`config.mk`:
```
export PLATFORM = asap7
export DESIGN_NAME = imem_loader
export DESIGN_NICKNAME = d
export VERILOG_FILES = /design/src/rtl/imem_loader_pkg.sv /design/src/rtl/imem_loader.sv
export SDC_FILE = /design/constraint.sdc
export NUM_CORES = 1
export LEC_CHECK = 0
export BUFFER_PORTS_ARGS = -buffer_cell BUFx2_ASAP7_75t_R
export CORE_MARGIN = 0.5
export CORE_UTILIZATION = 53
export CORNER = BC
export DETAILED_ROUTE_END_ITERATION = 8
export MAX_ROUTING_LAYER = M5
export PLACE_DENSITY_LB_ADDON = 0.05
export SYNTH_ARGS = -nofsm -noshare
export SYNTH_HDL_FRONTEND = slang
export SYNTH_SLANG_ARGS = --single-unit
```
`constraint.sdc`:
```
# times in ps, capacitances in fF
create_clock -name clk -period 313 [get_ports clk]
set_input_delay 31.3 -clock clk [delete_from_list [all_inputs] [get_ports clk]]
set_output_delay 31.3 -clock clk [all_outputs]
set_load 2 [all_outputs]
```
`src/rtl/imem_loader_pkg.sv`:
```
// Shared definitions for the instruction-memory loader: datapath width,
// loader state encoding and the word-index to byte-address helper.
package imem_loader_pkg;

    localparam int CPU_WIDTH = 32;

    typedef enum logic [2:0] {
        LDR_IDLE = 3'd0,
        LDR_LOAD = 3'd1,
        LDR_CSUM = 3'd2,
        LDR_DONE = 3'd3,
        LDR_ERR  = 3'd4
    } ldr_state_e;

    function automatic logic [CPU_WIDTH-1:0] ldr_word_addr(
        input logic [CPU_WIDTH-1:0] base,
        input logic [CPU_WIDTH-1:0] idx
    );
        return base + (idx << 2);
    endfunction

endpackage

```
`src/rtl/imem_loader.sv`:
```
// Streams 32-bit instruction words into inst_mem and holds the core in reset
// until the image is loaded. Define IMEM_LOADER_CSUM_EN for a trailing checksum beat.
module imem_loader
    import imem_loader_pkg::*;
#(
    parameter int                   DEPTH     = 256,
    parameter logic [CPU_WIDTH-1:0] BASE_ADDR = 32'h0000_0000,
    parameter int                   AW        = $clog2(DEPTH)
) (
    input  logic                 clk,
    input  logic                 rstn,
    input  logic                 load_start,
    input  logic                 s_valid,
    input  logic [CPU_WIDTH-1:0] s_data,
    input  logic                 s_last,
    output logic                 s_ready,
    output logic                 imem_we,
    output logic [CPU_WIDTH-1:0] imem_waddr,
    output logic [CPU_WIDTH-1:0] imem_wdata,
    output logic                 core_rstn,
    output logic                 load_done,
    output logic                 load_err,
    output logic [AW:0]          word_count
);

    localparam logic [AW:0] LAST_SLOT = (AW+1)'(DEPTH - 1);

    ldr_state_e           r_state;
    ldr_state_e           w_next_state;
    logic [AW:0]          r_word_count;
    logic                 r_we;
    logic [CPU_WIDTH-1:0] r_waddr;
    logic [CPU_WIDTH-1:0] r_wdata;
    logic                 r_core_rstn;

    logic w_accept;
    logic w_data_beat;
    logic w_start;
    logic w_at_last_slot;

    assign s_ready        = (r_state == LDR_LOAD) || (r_state == LDR_CSUM);
    assign w_accept       = s_valid && s_ready;
    assign w_data_beat    = w_accept && (r_state == LDR_LOAD);
    assign w_start        = load_start &&
                            ((r_state == LDR_IDLE) || (r_state == LDR_DONE) || (r_state == LDR_ERR));
    assign w_at_last_slot = (r_word_count == LAST_SLOT);

`ifdef IMEM_LOADER_CSUM_EN
    logic [CPU_WIDTH-1:0] r_sum;
    logic [CPU_WIDTH-1:0] w_sum_next;

    assign w_sum_next = r_sum + s_data;

    // Running sum only matters between load_start and the checksum beat.
    always_ff @(posedge clk) begin
        if (w_start) begin
            r_sum <= '0;
        end else if (w_data_beat) begin
            r_sum <= w_sum_next;
        end
    end
`endif

    always_comb begin
        w_next_state = r_state;
        case (r_state)
            LDR_IDLE: begin
                if (load_start) w_next_state = LDR_LOAD;
            end
            LDR_LOAD: begin
                if (w_accept) begin
                    if (s_last) begin
`ifdef IMEM_LOADER_CSUM_EN
                        w_next_state = LDR_CSUM;
`else
                        w_next_state = LDR_DONE;
`endif
                    end else if (w_at_last_slot) begin
                        w_next_state = LDR_ERR;
                    end
                end
            end
            LDR_CSUM: begin
`ifdef IMEM_LOADER_CSUM_EN
                if (w_accept) begin
                    w_next_state = (w_sum_next == '0) ? LDR_DONE : LDR_ERR;
                end
`else
                w_next_state = LDR_IDLE;
`endif
            end
            LDR_DONE: begin
                if (load_start) w_next_state = LDR_LOAD;
            end
            LDR_ERR: begin
                if (load_start) w_next_state = LDR_LOAD;
            end
            default: w_next_state = LDR_IDLE;
        endcase
    end

    // Stage boundary: accepted beat becomes a registered memory write.
    always_ff @(posedge clk) begin
        if (!rstn) begin
            r_state      <= LDR_IDLE;
            r_word_count <= '0;
            r_we         <= 1'b0;
            r_waddr      <= BASE_ADDR;
            r_wdata      <= '0;
            r_core_rstn  <= 1'b0;
        end else begin
            r_state     <= w_next_state;
            r_core_rstn <= (w_next_state == LDR_DONE);
            r_we        <= w_data_beat;
            if (w_start) begin
                r_word_count <= '0;
            end else if (w_data_beat) begin
                r_word_count <= r_word_count + 1'b1;
            end
            if (w_data_beat) begin
                r_waddr <= ldr_word_addr(BASE_ADDR, CPU_WIDTH'(r_word_count));
                r_wdata <= s_data;
            end
        end
    end

    assign imem_we    = r_we;
    assign imem_waddr = r_waddr;
    assign imem_wdata = r_wdata;
    assign core_rstn  = r_core_rstn;
    assign load_done  = (r_state == LDR_DONE);
    assign load_err   = (r_state == LDR_ERR);
    assign word_count = r_word_count;

endmodule

```
==> results of run 1 <==
cell usage in the layout, fill, tap and decap left out, drive strengths merged, types with 3 or more instances in the layout:
cell type and instances:
TIELO 23, AND3 6, NOR2 3, NAND2 10
DFFHQN 54, AND2 6, OR3 7, INV 58
OR2 34, BUF 100, OA211 43, AO21 4
registers in the layout (all words and copies together) (netlist names):
signal / cells
imem_wdata: 32
imem_waddr: 9
word_count: 9
r_state: 3
imem_we: 1
logic make-up after synthesis:
family                 Yosys count  share of synthesized area (%)
XOR/XNOR                         3                           1.38
flip-flops                      54                           45.1
buffers and inverters           97                           15.9
AND/OR/NAND/NOR                 71                           18.1
AO/OA/AOI/OAI                   58                           19.4
other                            1                          0.125
worst max-delay path by stage:
stage,startpoint,to,slack [ps]
after floorplan,r_state[1],word_count[8],143
after global placement,r_state[0],word_count[6],96
after detailed placement,r_state[0],word_count[6],91
after CTS,r_state[0],word_count[6],88
after global routing,r_state[0],word_count[6],77
final,r_state[0],word_count[6],82
where the power goes:
part / leakage (nW) / total (mW) / switching (mW) / internal, mW
logic: 17.7 / 0.102 / 0.0501 / 0.0521
registers: 8.83 / 0.289 / 0.00638 / 0.283
clock network: 0.576 / 0.134 / 0.0786 / 0.0553
cell usage after synthesis, types with 2 or more instances:
| master | instances |
|---|---|
| AND2x2 | 6 |
| AND3x1 | 6 |
| AND4x1 | 2 |
| AO21x1 | 4 |
| AO32x1 | 2 |
| AOI21x1 | 2 |
| BUFx2 | 35 |
| BUFx4f | 2 |
| DFFHQNx1 | 54 |
| INVx1 | 57 |
| NAND2x1 | 10 |
| NOR2x1 | 3 |
| OA211x2 | 43 |
| OA21x2 | 2 |
| OAI21x1 | 2 |
| OR2x2 | 34 |
| OR3x1 | 6 |
| OR4x1 | 2 |
| XNOR2x2 | 2 |
layer usage:
metal / track usage [%] / share of wire, %
M7: - / 0
M6: - / 0
M2: 20.4 / 41
M5: 4.40 / 6.9
M3: 16.4 / 43
M4: 3.41 / 8.6
tightest hold or removal path, delay by kind of cell:
kind,cells,cell delay [ps]
compound gates,1,13
buf+inv,1,12
simple gates,1,5
area by class of cell:
cell class              instances  area (µm²)
clock buffers                   8       0.787
fillers                       379        20.8
inverters                      58        2.55
multi-input cells             132        13.6
flip-flops and latches         54        15.7
well taps                      58        1.69
tie cells                      23        1.01
repair buffers                 92        6.78
per-stage QoR:
stage | hold WS, ps | worst slack (ps) | instances
floorplan | 38.5 | 143 | 306
global placement | 46.0 | 95.8 | 417
detailed placement | 46.3 | 91.3 | 417
CTS | 4.42 | 88.2 | 425
global route | 3.15 | 77.0 | 425
finish | 5.38 | 81.5 | 425
==> results by group, run 1 <==
Route
  – WL M3: 255 µm
  – DR WL/cell: 1.40 µm
  – DRC viols: 0
  – Post-DR vias/cell: 5.91
  – Initial DRT Pass Iterations: 3
  – Routed M2 length: 246 µm
  – Routed WL: 595 µm
  – Antenna viol nets, final: 0
  – Via Count: 2511
  – M4 wire length: 51 µm
  – Initial drt markers: 47

Logic synthesis
  – Yosys warns: 1
  – #FFs+latches synth: 54
  – Post-synth top flop: DFFHQNx1
  – Yosys top cell area share: 45.1%
  – Ranking of synthesized cells by area: DFFHQNx1 (45%), OA211x2 (14%), OR2x2 (8.5%)
  – Post-synthesis instance area: 34.9 µm²
  – Synth unique cells: 29
  – Mapped Cells: 284
  – Area leader, netlist: DFFHQNx1
  – Fraction of registers with async set/reset: 0%
  – Sequential area share after synthesis: 45.1%
  – Post-synthesis average cell area: 0.123 µm²

Global route
  – Total grt overflow: 0
  – Gr usage total: 11.7%
  – Global-route wire length before repair: 1.02 mm
  – Largest net degree at the start of global routing: 48
  – Vias in the first global route: 2528

Worst setup path
  – Reg2reg setup slack: 82 ps
  – Crit Path Class: reg2reg
  – Worst R2R Start: r_state[0]
  – Crit-path slowest cell: AND4x1
  – CP Buf/Inv Count: 2
  – Startpoint types: register
  – Reg2reg path depth: 5
  – CP Cell Sequence: INVx2 -> AND4x1 -> BUFx6f -> AO21x1 -> AND3x1
  – Worst path top cell family by delay: simple AND/OR/NAND/NOR gates
  – Crit-path max cell delay: 65 ps
  – FF-to-FF End: word_count[6]
  – Worst path depth: 5
  – Worst Path Required: 346 ps
  – WP data arrival: 264 ps
  – CP Max Fanout: 37
  – Critical Path End Type: register

Cells and area
  – Nets@finish: 403
  – Final Cell Area: 42.2 µm²
  – Synth-to-Final Area Change: 20.6%
  – Share of layout cells above drive strength 1: 52.0%
  – Core Util, Final: 66.9%
  – N_diodes: 0

Placement
  – Post-DP Area: 41.4 µm²
  – Gp weighted congestion: 0.550
  – IO Port Bufs: 91
  – DP HPWL: 428 µm

CTS
  – CTS Buf Count: 5
  – Postcts setup bufs: 0
  – CTS tree: done
  – CTS Root Cell: BUFx2
  – Clock Sinks: 54
  – Cts hold-fix bufs: 0
  – Post-CTS Resized: 0
  – Worst skew pair latency: 42 ps
  – H-tree levels: 2
  – Worst-path clk slew: 33 ps
  – Worst-case clock buffer depth: 2

Power
  – Worst IR Drop VDD: 3.58 mV
  – Pwr per Cell Area: 12500 nW/µm²
  – Static Leakage: 27.1 nW
  – Final total power: 525 µW

Floorplanning
  – # rows: 29
  – Die H: 9.12 µm
  – Die Span X: 9.12 µm
  – I/O pin count: 115
  – Die area: 83.2 µm²
  – Core area: 63.0 µm²
  – Initial Util: 55.5%

Worst hold path
  – Hold path depth: 3
  – HP Class: in2reg
  – Hold Path Origin: load_start
  – Hold EP: r_state[1]

STA
  – Final setup vio count: 0
  – Slew @ Worst Pin: 109 ps
  – Hold Fails Final Rpt: 0
  – Slew headroom: 66.1%
  – Maximum achievable frequency: 4.32 GHz
  – Final period demand of the worst path: 231 ps
  – Final period utilization: 74.0%
  – Setup tns final: 0 ps
  – Unrepaired setup endpoints after global routing: no
  – Final clock skew: 4.75 ps
  – Final Max Tran Viols: 0

Outcome
  – Status: complete, no violations

Flow run
  – Max-Cap Viols: 0
Note: power is estimated with default switching activity, not from simulation.
==> run 2: changes to the inputs <==
--- a/config.mk
+++ b/config.mk
@@ -5,9 +5,10 @@
 export SDC_FILE = /design/constraint.sdc
 export NUM_CORES = 1
 export LEC_CHECK = 0
+export ABC_AREA = 1
 export BUFFER_PORTS_ARGS = -buffer_cell BUFx2_ASAP7_75t_R
 export CORE_MARGIN = 0.5
-export CORE_UTILIZATION = 53
+export CORE_UTILIZATION = 46
 export CORNER = BC
 export DETAILED_ROUTE_END_ITERATION = 8
 export MAX_ROUTING_LAYER = M5
==> constraint.sdc (replaced) <==
# times in ps, capacitances in fF
create_clock -name clk -period 210 [get_ports clk]
set_input_delay 21 -clock clk [delete_from_list [all_inputs] [get_ports clk]]
set_output_delay 21 -clock clk [all_outputs]
set_load 2 [all_outputs]
==> run 2 against run 1 <==
Net effect: routed wire length is 13% higher; worst setup slack got worse by 68 ps; synthesized cell count is 8.1% higher; design area up 21%; core utilization is 4.0 points lower; non-clock buffer count up 69; flip-flop and latch count unchanged; die area rose by 25%; cell count increased by 24%; via count rose by 11%; critical endpoint is now s_ready; largest cell class is now multi-input gates.
==> results by group, run 2 <==
Power
  – Flop pwr share: 54.0% (-1.0 points)
  – Comb pwr share: 23.5% (+4.0 points)
  – Worst IR Drop VDD: 4.98 mV (+39%)
  – Internal Dissipation: 559 µW (+43%)
  – Static Leakage: 27.2 nW (+0.39%)
  – Clock Power Share: 22.5% (-3.0 points)
  – Sw Share: 31.5% (+5.8 points)
  – Pwr per Cell Area: 15900 nW/µm² (+28%)
  – Psw: 257 µW (+90%)

Route
  – Routed M2 length: 251 µm (+2.0%)
  – Via Count: 2789 (+11%)
  – WL M3: 328 µm (+29%)
  – DRC viols: 0 (unchanged)
  – Initial drt markers: 45 (-4.3%)
  – Antenna viol nets, final: 0 (unchanged)
  – Routed WL: 675 µm (+13%)
  – M4 wire length: 50 µm (-2.0%)
  – Post-DR vias/cell: 5.31 (-10%)
  – Initial DRT Pass Iterations: 4 (+1)
  – DR WL/cell: 1.29 µm (-8.2%)

Floorplanning
  – Die Span X: 10.2 µm (+12%)
  – Die H: 10.2 µm (+12%)
  – Initial Util: 47.7% (-7.8 points)
  – Die area: 104 µm² (+25%)
  – Core area: 81.3 µm² (+29%)
  – # rows: 33 (+14%)
  – I/O pin count: 115 (unchanged)

Global route
  – Total grt overflow: 0 (unchanged)
  – Vias in the first global route: 2764 (+9.3%)
  – Largest net degree at the start of global routing: 26 (-46%)
  – Global-route wire length before repair: 1.10 mm (+8.3%)
  – Gr usage total: 10.8% (-0.88 points)

Worst hold path
  – HP Class: in2reg

Worst setup path
  – WP data arrival: 175 ps (-89 ps)
  – CP Buf/Inv Count: 1 (-1)
  – Crit Path Class: reg2out
  – Worst path top cell family by delay: flip-flops
  – Startpoint types: register
  – Crit-path slowest cell: DFFHQNx2
  – Crit-path max cell delay: 64 ps (about the same)
  – CP Cell Sequence: NAND2x1 -> NAND2x1 -> NOR2x1 -> BUFx2
  – CP Max Fanout: 5 (-86%)
  – Cell mode on critical path: NAND2x1
  – Critical Path End Type: output pin
  – Worst Path Required: 189 ps (-157 ps)

STA
  – Slew headroom: 76.1% (+10 points)
  – Unrepaired setup endpoints after global routing: no
  – Hold Fails Final Rpt: 0 (unchanged)
  – Final clock skew: 4.62 ps (-0.131 ps)
  – Final period demand of the worst path: 196 ps
  – Final hold slack: 1.38 ps (-4.00 ps)
  – Final period utilization: 93.4%
  – Slew @ Worst Pin: 76.4 ps (-32.1 ps)
  – Setup tns final: 0 ps (unchanged)
  – Final setup vio count: 0 (unchanged)
  – Maximum achievable frequency: 5.10 GHz
  – Final Max Tran Viols: 0 (unchanged)

Cells and area
  – Synth-to-Final Area Change: 32.0%
  – Share of layout cells above drive strength 1: 40.5% (-12 points)
  – Most frequent cells in the layout: BUFx2 (157), INVx1 (58), AOI21x1 (53), DFFHQNx1 (53), OAI21x1 (39)
  – Non-Filler Instances: 525 (+24%)
  – Core Util, Final: 62.9% (-4.0 points)
  – N_diodes: 0 (unchanged)
  – Fill count: 460 (+21%)
  – Commonest non-fill, non-tap cell in the layout: BUFx2
  – Flip-flop count of the largest register after layout: 32 (unchanged)
  – Final Cell Area: 51.2 µm² (+21%)
  – Nets@finish: 495 (+23%)

Placement
  – Post-DP Area: 45.8 µm² (+11%)
  – Gp weighted congestion: 0.540 (-1.8%)
  – IO Port Bufs: 91 (unchanged)
  – DP HPWL: 503 µm (+18%)
  – Post-Place Cells: 456 (+9.4%)

CTS
  – H-tree levels: 2 (unchanged)
  – CTS tree: done
  – Worst-case clock buffer depth: 2 (unchanged)
  – Postcts setup bufs: 0 (unchanged)
  – Worst-path clk slew: 37 ps (+3 ps)
  – Clock Sinks: 54 (unchanged)
  – CTS Root Cell: BUFx2
  – Worst skew pair latency: 44 ps (+2 ps)
  – CTS Buf Count: 5 (unchanged)

Logic synthesis
  – Area leader, netlist: DFFHQNx1
  – Yosys top cell area share: 40.6% (-4.5 points)
  – #FFs+latches synth: 54 (unchanged)
  – Most common cell in the netlist: INVx1
  – Synth unique cells: 23 (-21%)
  – Ranking of synthesized cells by area: DFFHQNx1 (41%), AOI21x1 (16%), OAI21x1 (12%)
  – Yosys warns: 1 (unchanged)
  – Sequential area share after synthesis: 40.6% (-4.5 points)
  – Mapped Cells: 307 (+8.1%)
  – Post-synthesis average cell area: 0.126 µm² (+2.7%)
  – Fraction of registers with async set/reset: 0% (unchanged)
  – Post-synth top flop: DFFHQNx1
  – Top cells by count, synth: INVx1 (58), DFFHQNx1 (54), AOI21x1 (53), OAI21x1 (39), BUFx2 (27)
  – Post-synthesis instance area: 38.8 µm² (+11%)

Flow run
  – Max-Cap Viols: 0 (unchanged)

Outcome
  – Status: complete, no violations
==> run 2: cell count changes in the layout (fill, tap and decap cells not counted), sizes merged, moves of 4 or more <==
cell / previous run / this run
INV: 58 / 62
OR3: 7 / 0
BUF: 100 / 167
AOI21: 2 / 53
OAI21: 2 / 39
AO21: 4 / 11
AND3: 6 / 1
OA211: 43 / 0
NAND2: 10 / 21
NOR2: 3 / 17
OR2: 34 / 0
==> run 2: timing repair <==
item / in CTS / in global routing
hold buffers: 56 / 5
hold endpoints to repair: 33 / 5
gates resized for setup: 0 / 1
endpoints found under the setup margin: 0 / 1
==> run 2: final cells by class <==
class | count | area (µm²) | share of cell area (%)
Clock buffer | 6 | 0.481 | 0.940
Clock inverter | 2 | 0.394 | 0.769
Inverter | 61 | 2.77 | 5.41
Multi-Input combinational cell | 152 | 16.9 | 32.9
Sequential cell | 54 | 15.8 | 30.8
Tap cell | 66 | 1.92 | 3.76
Tie cell | 23 | 1.01 | 1.97
Timing Repair Buffer | 161 | 12.0 | 23.4
==> run 2: power by group through the flow <==
stage	sequential, mW	clock, mW	combinational (mW)
after floorplan	0.453	0	0.129
after global placement	0.455	0	0.167
after detailed placement	0.455	0	0.168
after CTS	0.441	0.187	0.191
after global routing	0.442	0.198	0.201
final	0.440	0.184	0.191
==> run 2: kinds of logic after synthesis <==
kind of cell / count (synthesis) / synth area share (%)
buffers and inverters: 100 / 15.8
AO/OA/AOI/OAI: 103 / 30.2
AND/OR/NAND/NOR: 48 / 12.9
XOR/XNOR: 1 / 0.414
other: 1 / 0.113
flip-flops: 54 / 40.6
==> run 2: path summary, 6_finish.rpt <==
path                                startpoint             end  slack, ps  depth (start not counted)
worst min-delay path                 s_data[6]   imem_wdata[6]          1                          4
worst min register to register  imem_wdata[15]  imem_wdata[15]         37                          1
worst max register to register      r_state[0]  imem_wdata[10]         27                          5
worst max-delay path                r_state[1]         s_ready         14                          4
==> run 2: worst min-delay path, delay by kind of cell <==
kind	cells	cell delay, ps
AOI/OAI and AO/OA	2	14
buffers and inverters	2	23
==> run 2: metal layers <==
layer / track usage [%] / part of all wire (%) / vias up
M1: - / - / 1207
M2: 17.4 / 37 / 1379
M3: 17.7 / 49 / 140
M4: 2.22 / 7.4 / 63
M5: 3.10 / 6.5 / 0
M6: - / 0 / 0
M7: - / 0 / -
==> run 2: through the flow <==
step           setup slack, ps  power [mW]
4_1_cts                   4.77       0.819
3_5_place_dp              31.8       0.623
2_1_floorplan             46.3       0.582
3_3_place_gp              33.0       0.622
5_1_grt                   7.53       0.842
6_report                  13.8       0.816
==> run 3: changes to the inputs <==
--- a/config.mk
+++ b/config.mk
@@ -12,7 +12,7 @@
 export CORNER = BC
 export DETAILED_ROUTE_END_ITERATION = 8
 export MAX_ROUTING_LAYER = M5
-export PLACE_DENSITY_LB_ADDON = 0.05
+export PLACE_DENSITY = 0.82
 export SYNTH_ARGS = -nofsm -noshare
 export SYNTH_HDL_FRONTEND = slang
 export SYNTH_SLANG_ARGS = --single-unit
==> run 3 against run 2 <==
Net effect: sequential share of layout area increased by 0.088 points; fmax down 0.29%; first-iteration DRC count grew 6.7%; hold slack worse by 0.27 ps; die area unchanged; clock-buffer cell count is 1 higher; combinational power is essentially flat; sequential power about the same; total power up 6.1%.
==> results by group, run 3 (synthesis results as in run 2) <==
Outcome
  – Status: complete, no violations

CTS
  – Worst-case clock buffer depth: 2 (unchanged)
  – CTS Root Cell: BUFx2
  – Clock Sinks: 54 (unchanged)
  – Worst-path clk slew: 36 ps (about the same)
  – CTS tree: done
  – H-tree levels: 2 (unchanged)
  – CTS Buf Count: 5 (unchanged)
  – Worst skew pair latency: 43 ps (about the same)
  – Postcts setup bufs: 0 (unchanged)

Power
  – Static Leakage: 27.2 nW (about the same)
  – Final total power: 865 µW (+6.1%)
  – Worst IR Drop VDD: 7.64 mV (+54%)
  – Pwr per Cell Area: 17000 nW/µm² (+6.4%)

Cells and area
  – Final Cell Area: 51.0 µm² (-0.28%)
  – Most frequent cells in the layout: BUFx2 (157), INVx1 (58), AOI21x1 (53), DFFHQNx1 (53), OAI21x1 (39)
  – Synth-to-Final Area Change: 31.6%
  – Non-Filler Instances: 523 (-0.38%)
  – Share of layout cells above drive strength 1: 40.3% (-0.26 points)
  – Flip-flop count of the largest register after layout: 32 (unchanged)
  – Commonest non-fill, non-tap cell in the layout: BUFx2
  – N_diodes: 0 (unchanged)
  – Nets@finish: 493 (-0.40%)

STA
  – Final period utilization: 93.7% (+0.27 points)
  – Final WS setup: 13.2 ps (-0.573 ps)
  – Maximum achievable frequency: 5.08 GHz (-0.29%)
  – Hold Fails Final Rpt: 0 (unchanged)
  – Unrepaired setup endpoints after global routing: no
  – Final setup vio count: 0 (unchanged)
  – Setup tns final: 0 ps (unchanged)
  – Slew headroom: 73.9% (-2.2 points)
  – Final clock skew: 3.87 ps (-0.740 ps)
  – Slew @ Worst Pin: 83.4 ps (+6.95 ps)
  – Final period demand of the worst path: 197 ps (+0.573 ps)
  – Final Max Tran Viols: 0 (unchanged)

Floorplanning
  – I/O pin count: 115 (unchanged)
  – # rows: 33 (unchanged)
  – Die area: 104 µm² (unchanged)
  – Initial Util: 47.7% (unchanged)
  – Die H: 10.2 µm (unchanged)
  – Die Span X: 10.2 µm (unchanged)
  – Core area: 81.3 µm² (unchanged)

Worst setup path
  – CP Max Fanout: 5 (unchanged)
  – FF-to-FF End: imem_wdata[25]
  – Crit Path Class: reg2out
  – Reg2reg setup slack: 26 ps (about the same)
  – Reg2reg path depth: 5 (unchanged)
  – Worst R2R Start: r_state[0]
  – Worst Path Required: 189 ps (about the same)
  – Critical Path End Type: output pin
  – Startpoint types: register
  – WP data arrival: 176 ps (about the same)

Global route
  – GRT Max-Usage Layer: M2
  – Total grt overflow: 0 (unchanged)
  – M3 track demand over resource: 16.5% (-1.2 points)
  – Largest net degree at the start of global routing: 23 (-12%)
  – GR Util M2: 19.2% (+1.8 points)
  – Gr usage total: 10.9% (+0.065 points)
  – Vias in the first global route: 2756 (-0.29%)
  – Global-route wire length before repair: 1.13 mm (+2.3%)
  – M4 Usage GRT: 2.22% (unchanged)

Route
  – Initial DRT Pass Iterations: 3 (-1)
  – Post-DR vias/cell: 5.57 (+4.9%)
  – Via Count: 2914 (+4.5%)
  – DR WL/cell: 1.39 µm (+8.3%)
  – DRC viols: 0 (unchanged)
  – Initial drt markers: 48 (+6.7%)
  – Routed WL: 728 µm (+7.9%)
  – Antenna viol nets, final: 0 (unchanged)

Placement
  – Post-DP Area: 45.7 µm² (-0.32%)
  – IO Port Bufs: 91 (unchanged)
  – Gp weighted congestion: 0.536 (-0.72%)
  – Post-Place Cells: 455 (-0.22%)
  – Worst slack at placement: 31.0 ps (-0.803 ps)
  – DP HPWL: 517 µm (+2.8%)

Worst hold path
  – Hold EP: imem_wdata[7]
  – HP Class: in2reg
  – Hold path depth: 4 (unchanged)
  – Hold Path Origin: s_data[7]

Flow run
  – Max-Cap Viols: 0 (unchanged)
-- run 3: cell type report --
type	instances	area (µm²)
Multi-Input combinational cell	152	16.9
Clock buffer	7	0.875
Clock inverter	1	0.0729
Tie cell	23	1.01
Tap cell	66	1.92
Inverter	61	2.77
Fill cell	411	30.3
Timing Repair Buffer	159	11.8
Sequential cell	54	15.8
-- run 3: worst max-delay path, cell delays in order, from the launching register on --
cell      delay, ps
DFFHQNx2         63
NAND2x1          28
NAND2x1          11
NOR2x1           12
BUFx2            17
-- run 3: worst max-delay path by stage --
stage	start	end
after floorplan	r_state[2]	imem_waddr[8]
after global placement	r_state[1]	word_count[0]
after detailed placement	r_state[1]	word_count[0]
after CTS	r_state[1]	s_ready
after global routing	r_state[1]	s_ready
final	r_state[1]	s_ready
-- run 3: report_power, final --
| part | leakage (nW) | internal, mW | switching [mW] |
|---|---|---|---|
| combinational | 17.5 | 0.0839 | 0.108 |
| sequential | 8.87 | 0.421 | 0.0197 |
| clock | 0.766 | 0.105 | 0.127 |
| total | 27.2 | 0.610 | 0.255 |
-- run 3: routing by layer --
| metal | vias to the layer above | routed length [µm] |
|---|---|---|
| M7 | - | 0 |
| M6 | 0 | 0 |
| M5 | 0 | 37 |
| M4 | 60 | 69 |
| M3 | 178 | 352 |
| M2 | 1473 | 269 |
| M1 | 1203 | - |
-- run 3: per-stage QoR --
stage / util, % / hold slack [ps]
after global placement: 56.2 / 35.8
after detailed placement: 56.2 / 36.2
final: 62.8 / 1.11
after global routing: 62.8 / 0.00386
after CTS: 60.7 / 0.0266
after floorplan: - / 23.4
-- run 3: repair_timing --
| action | in CTS | in global routing |
|---|---|---|
| endpoints found under the hold margin | 33 | 23 |
| hold buffers | 37 | 23 |
| setup endpoints to repair | 0 | 1 |
| resized for setup | 0 | 1 |
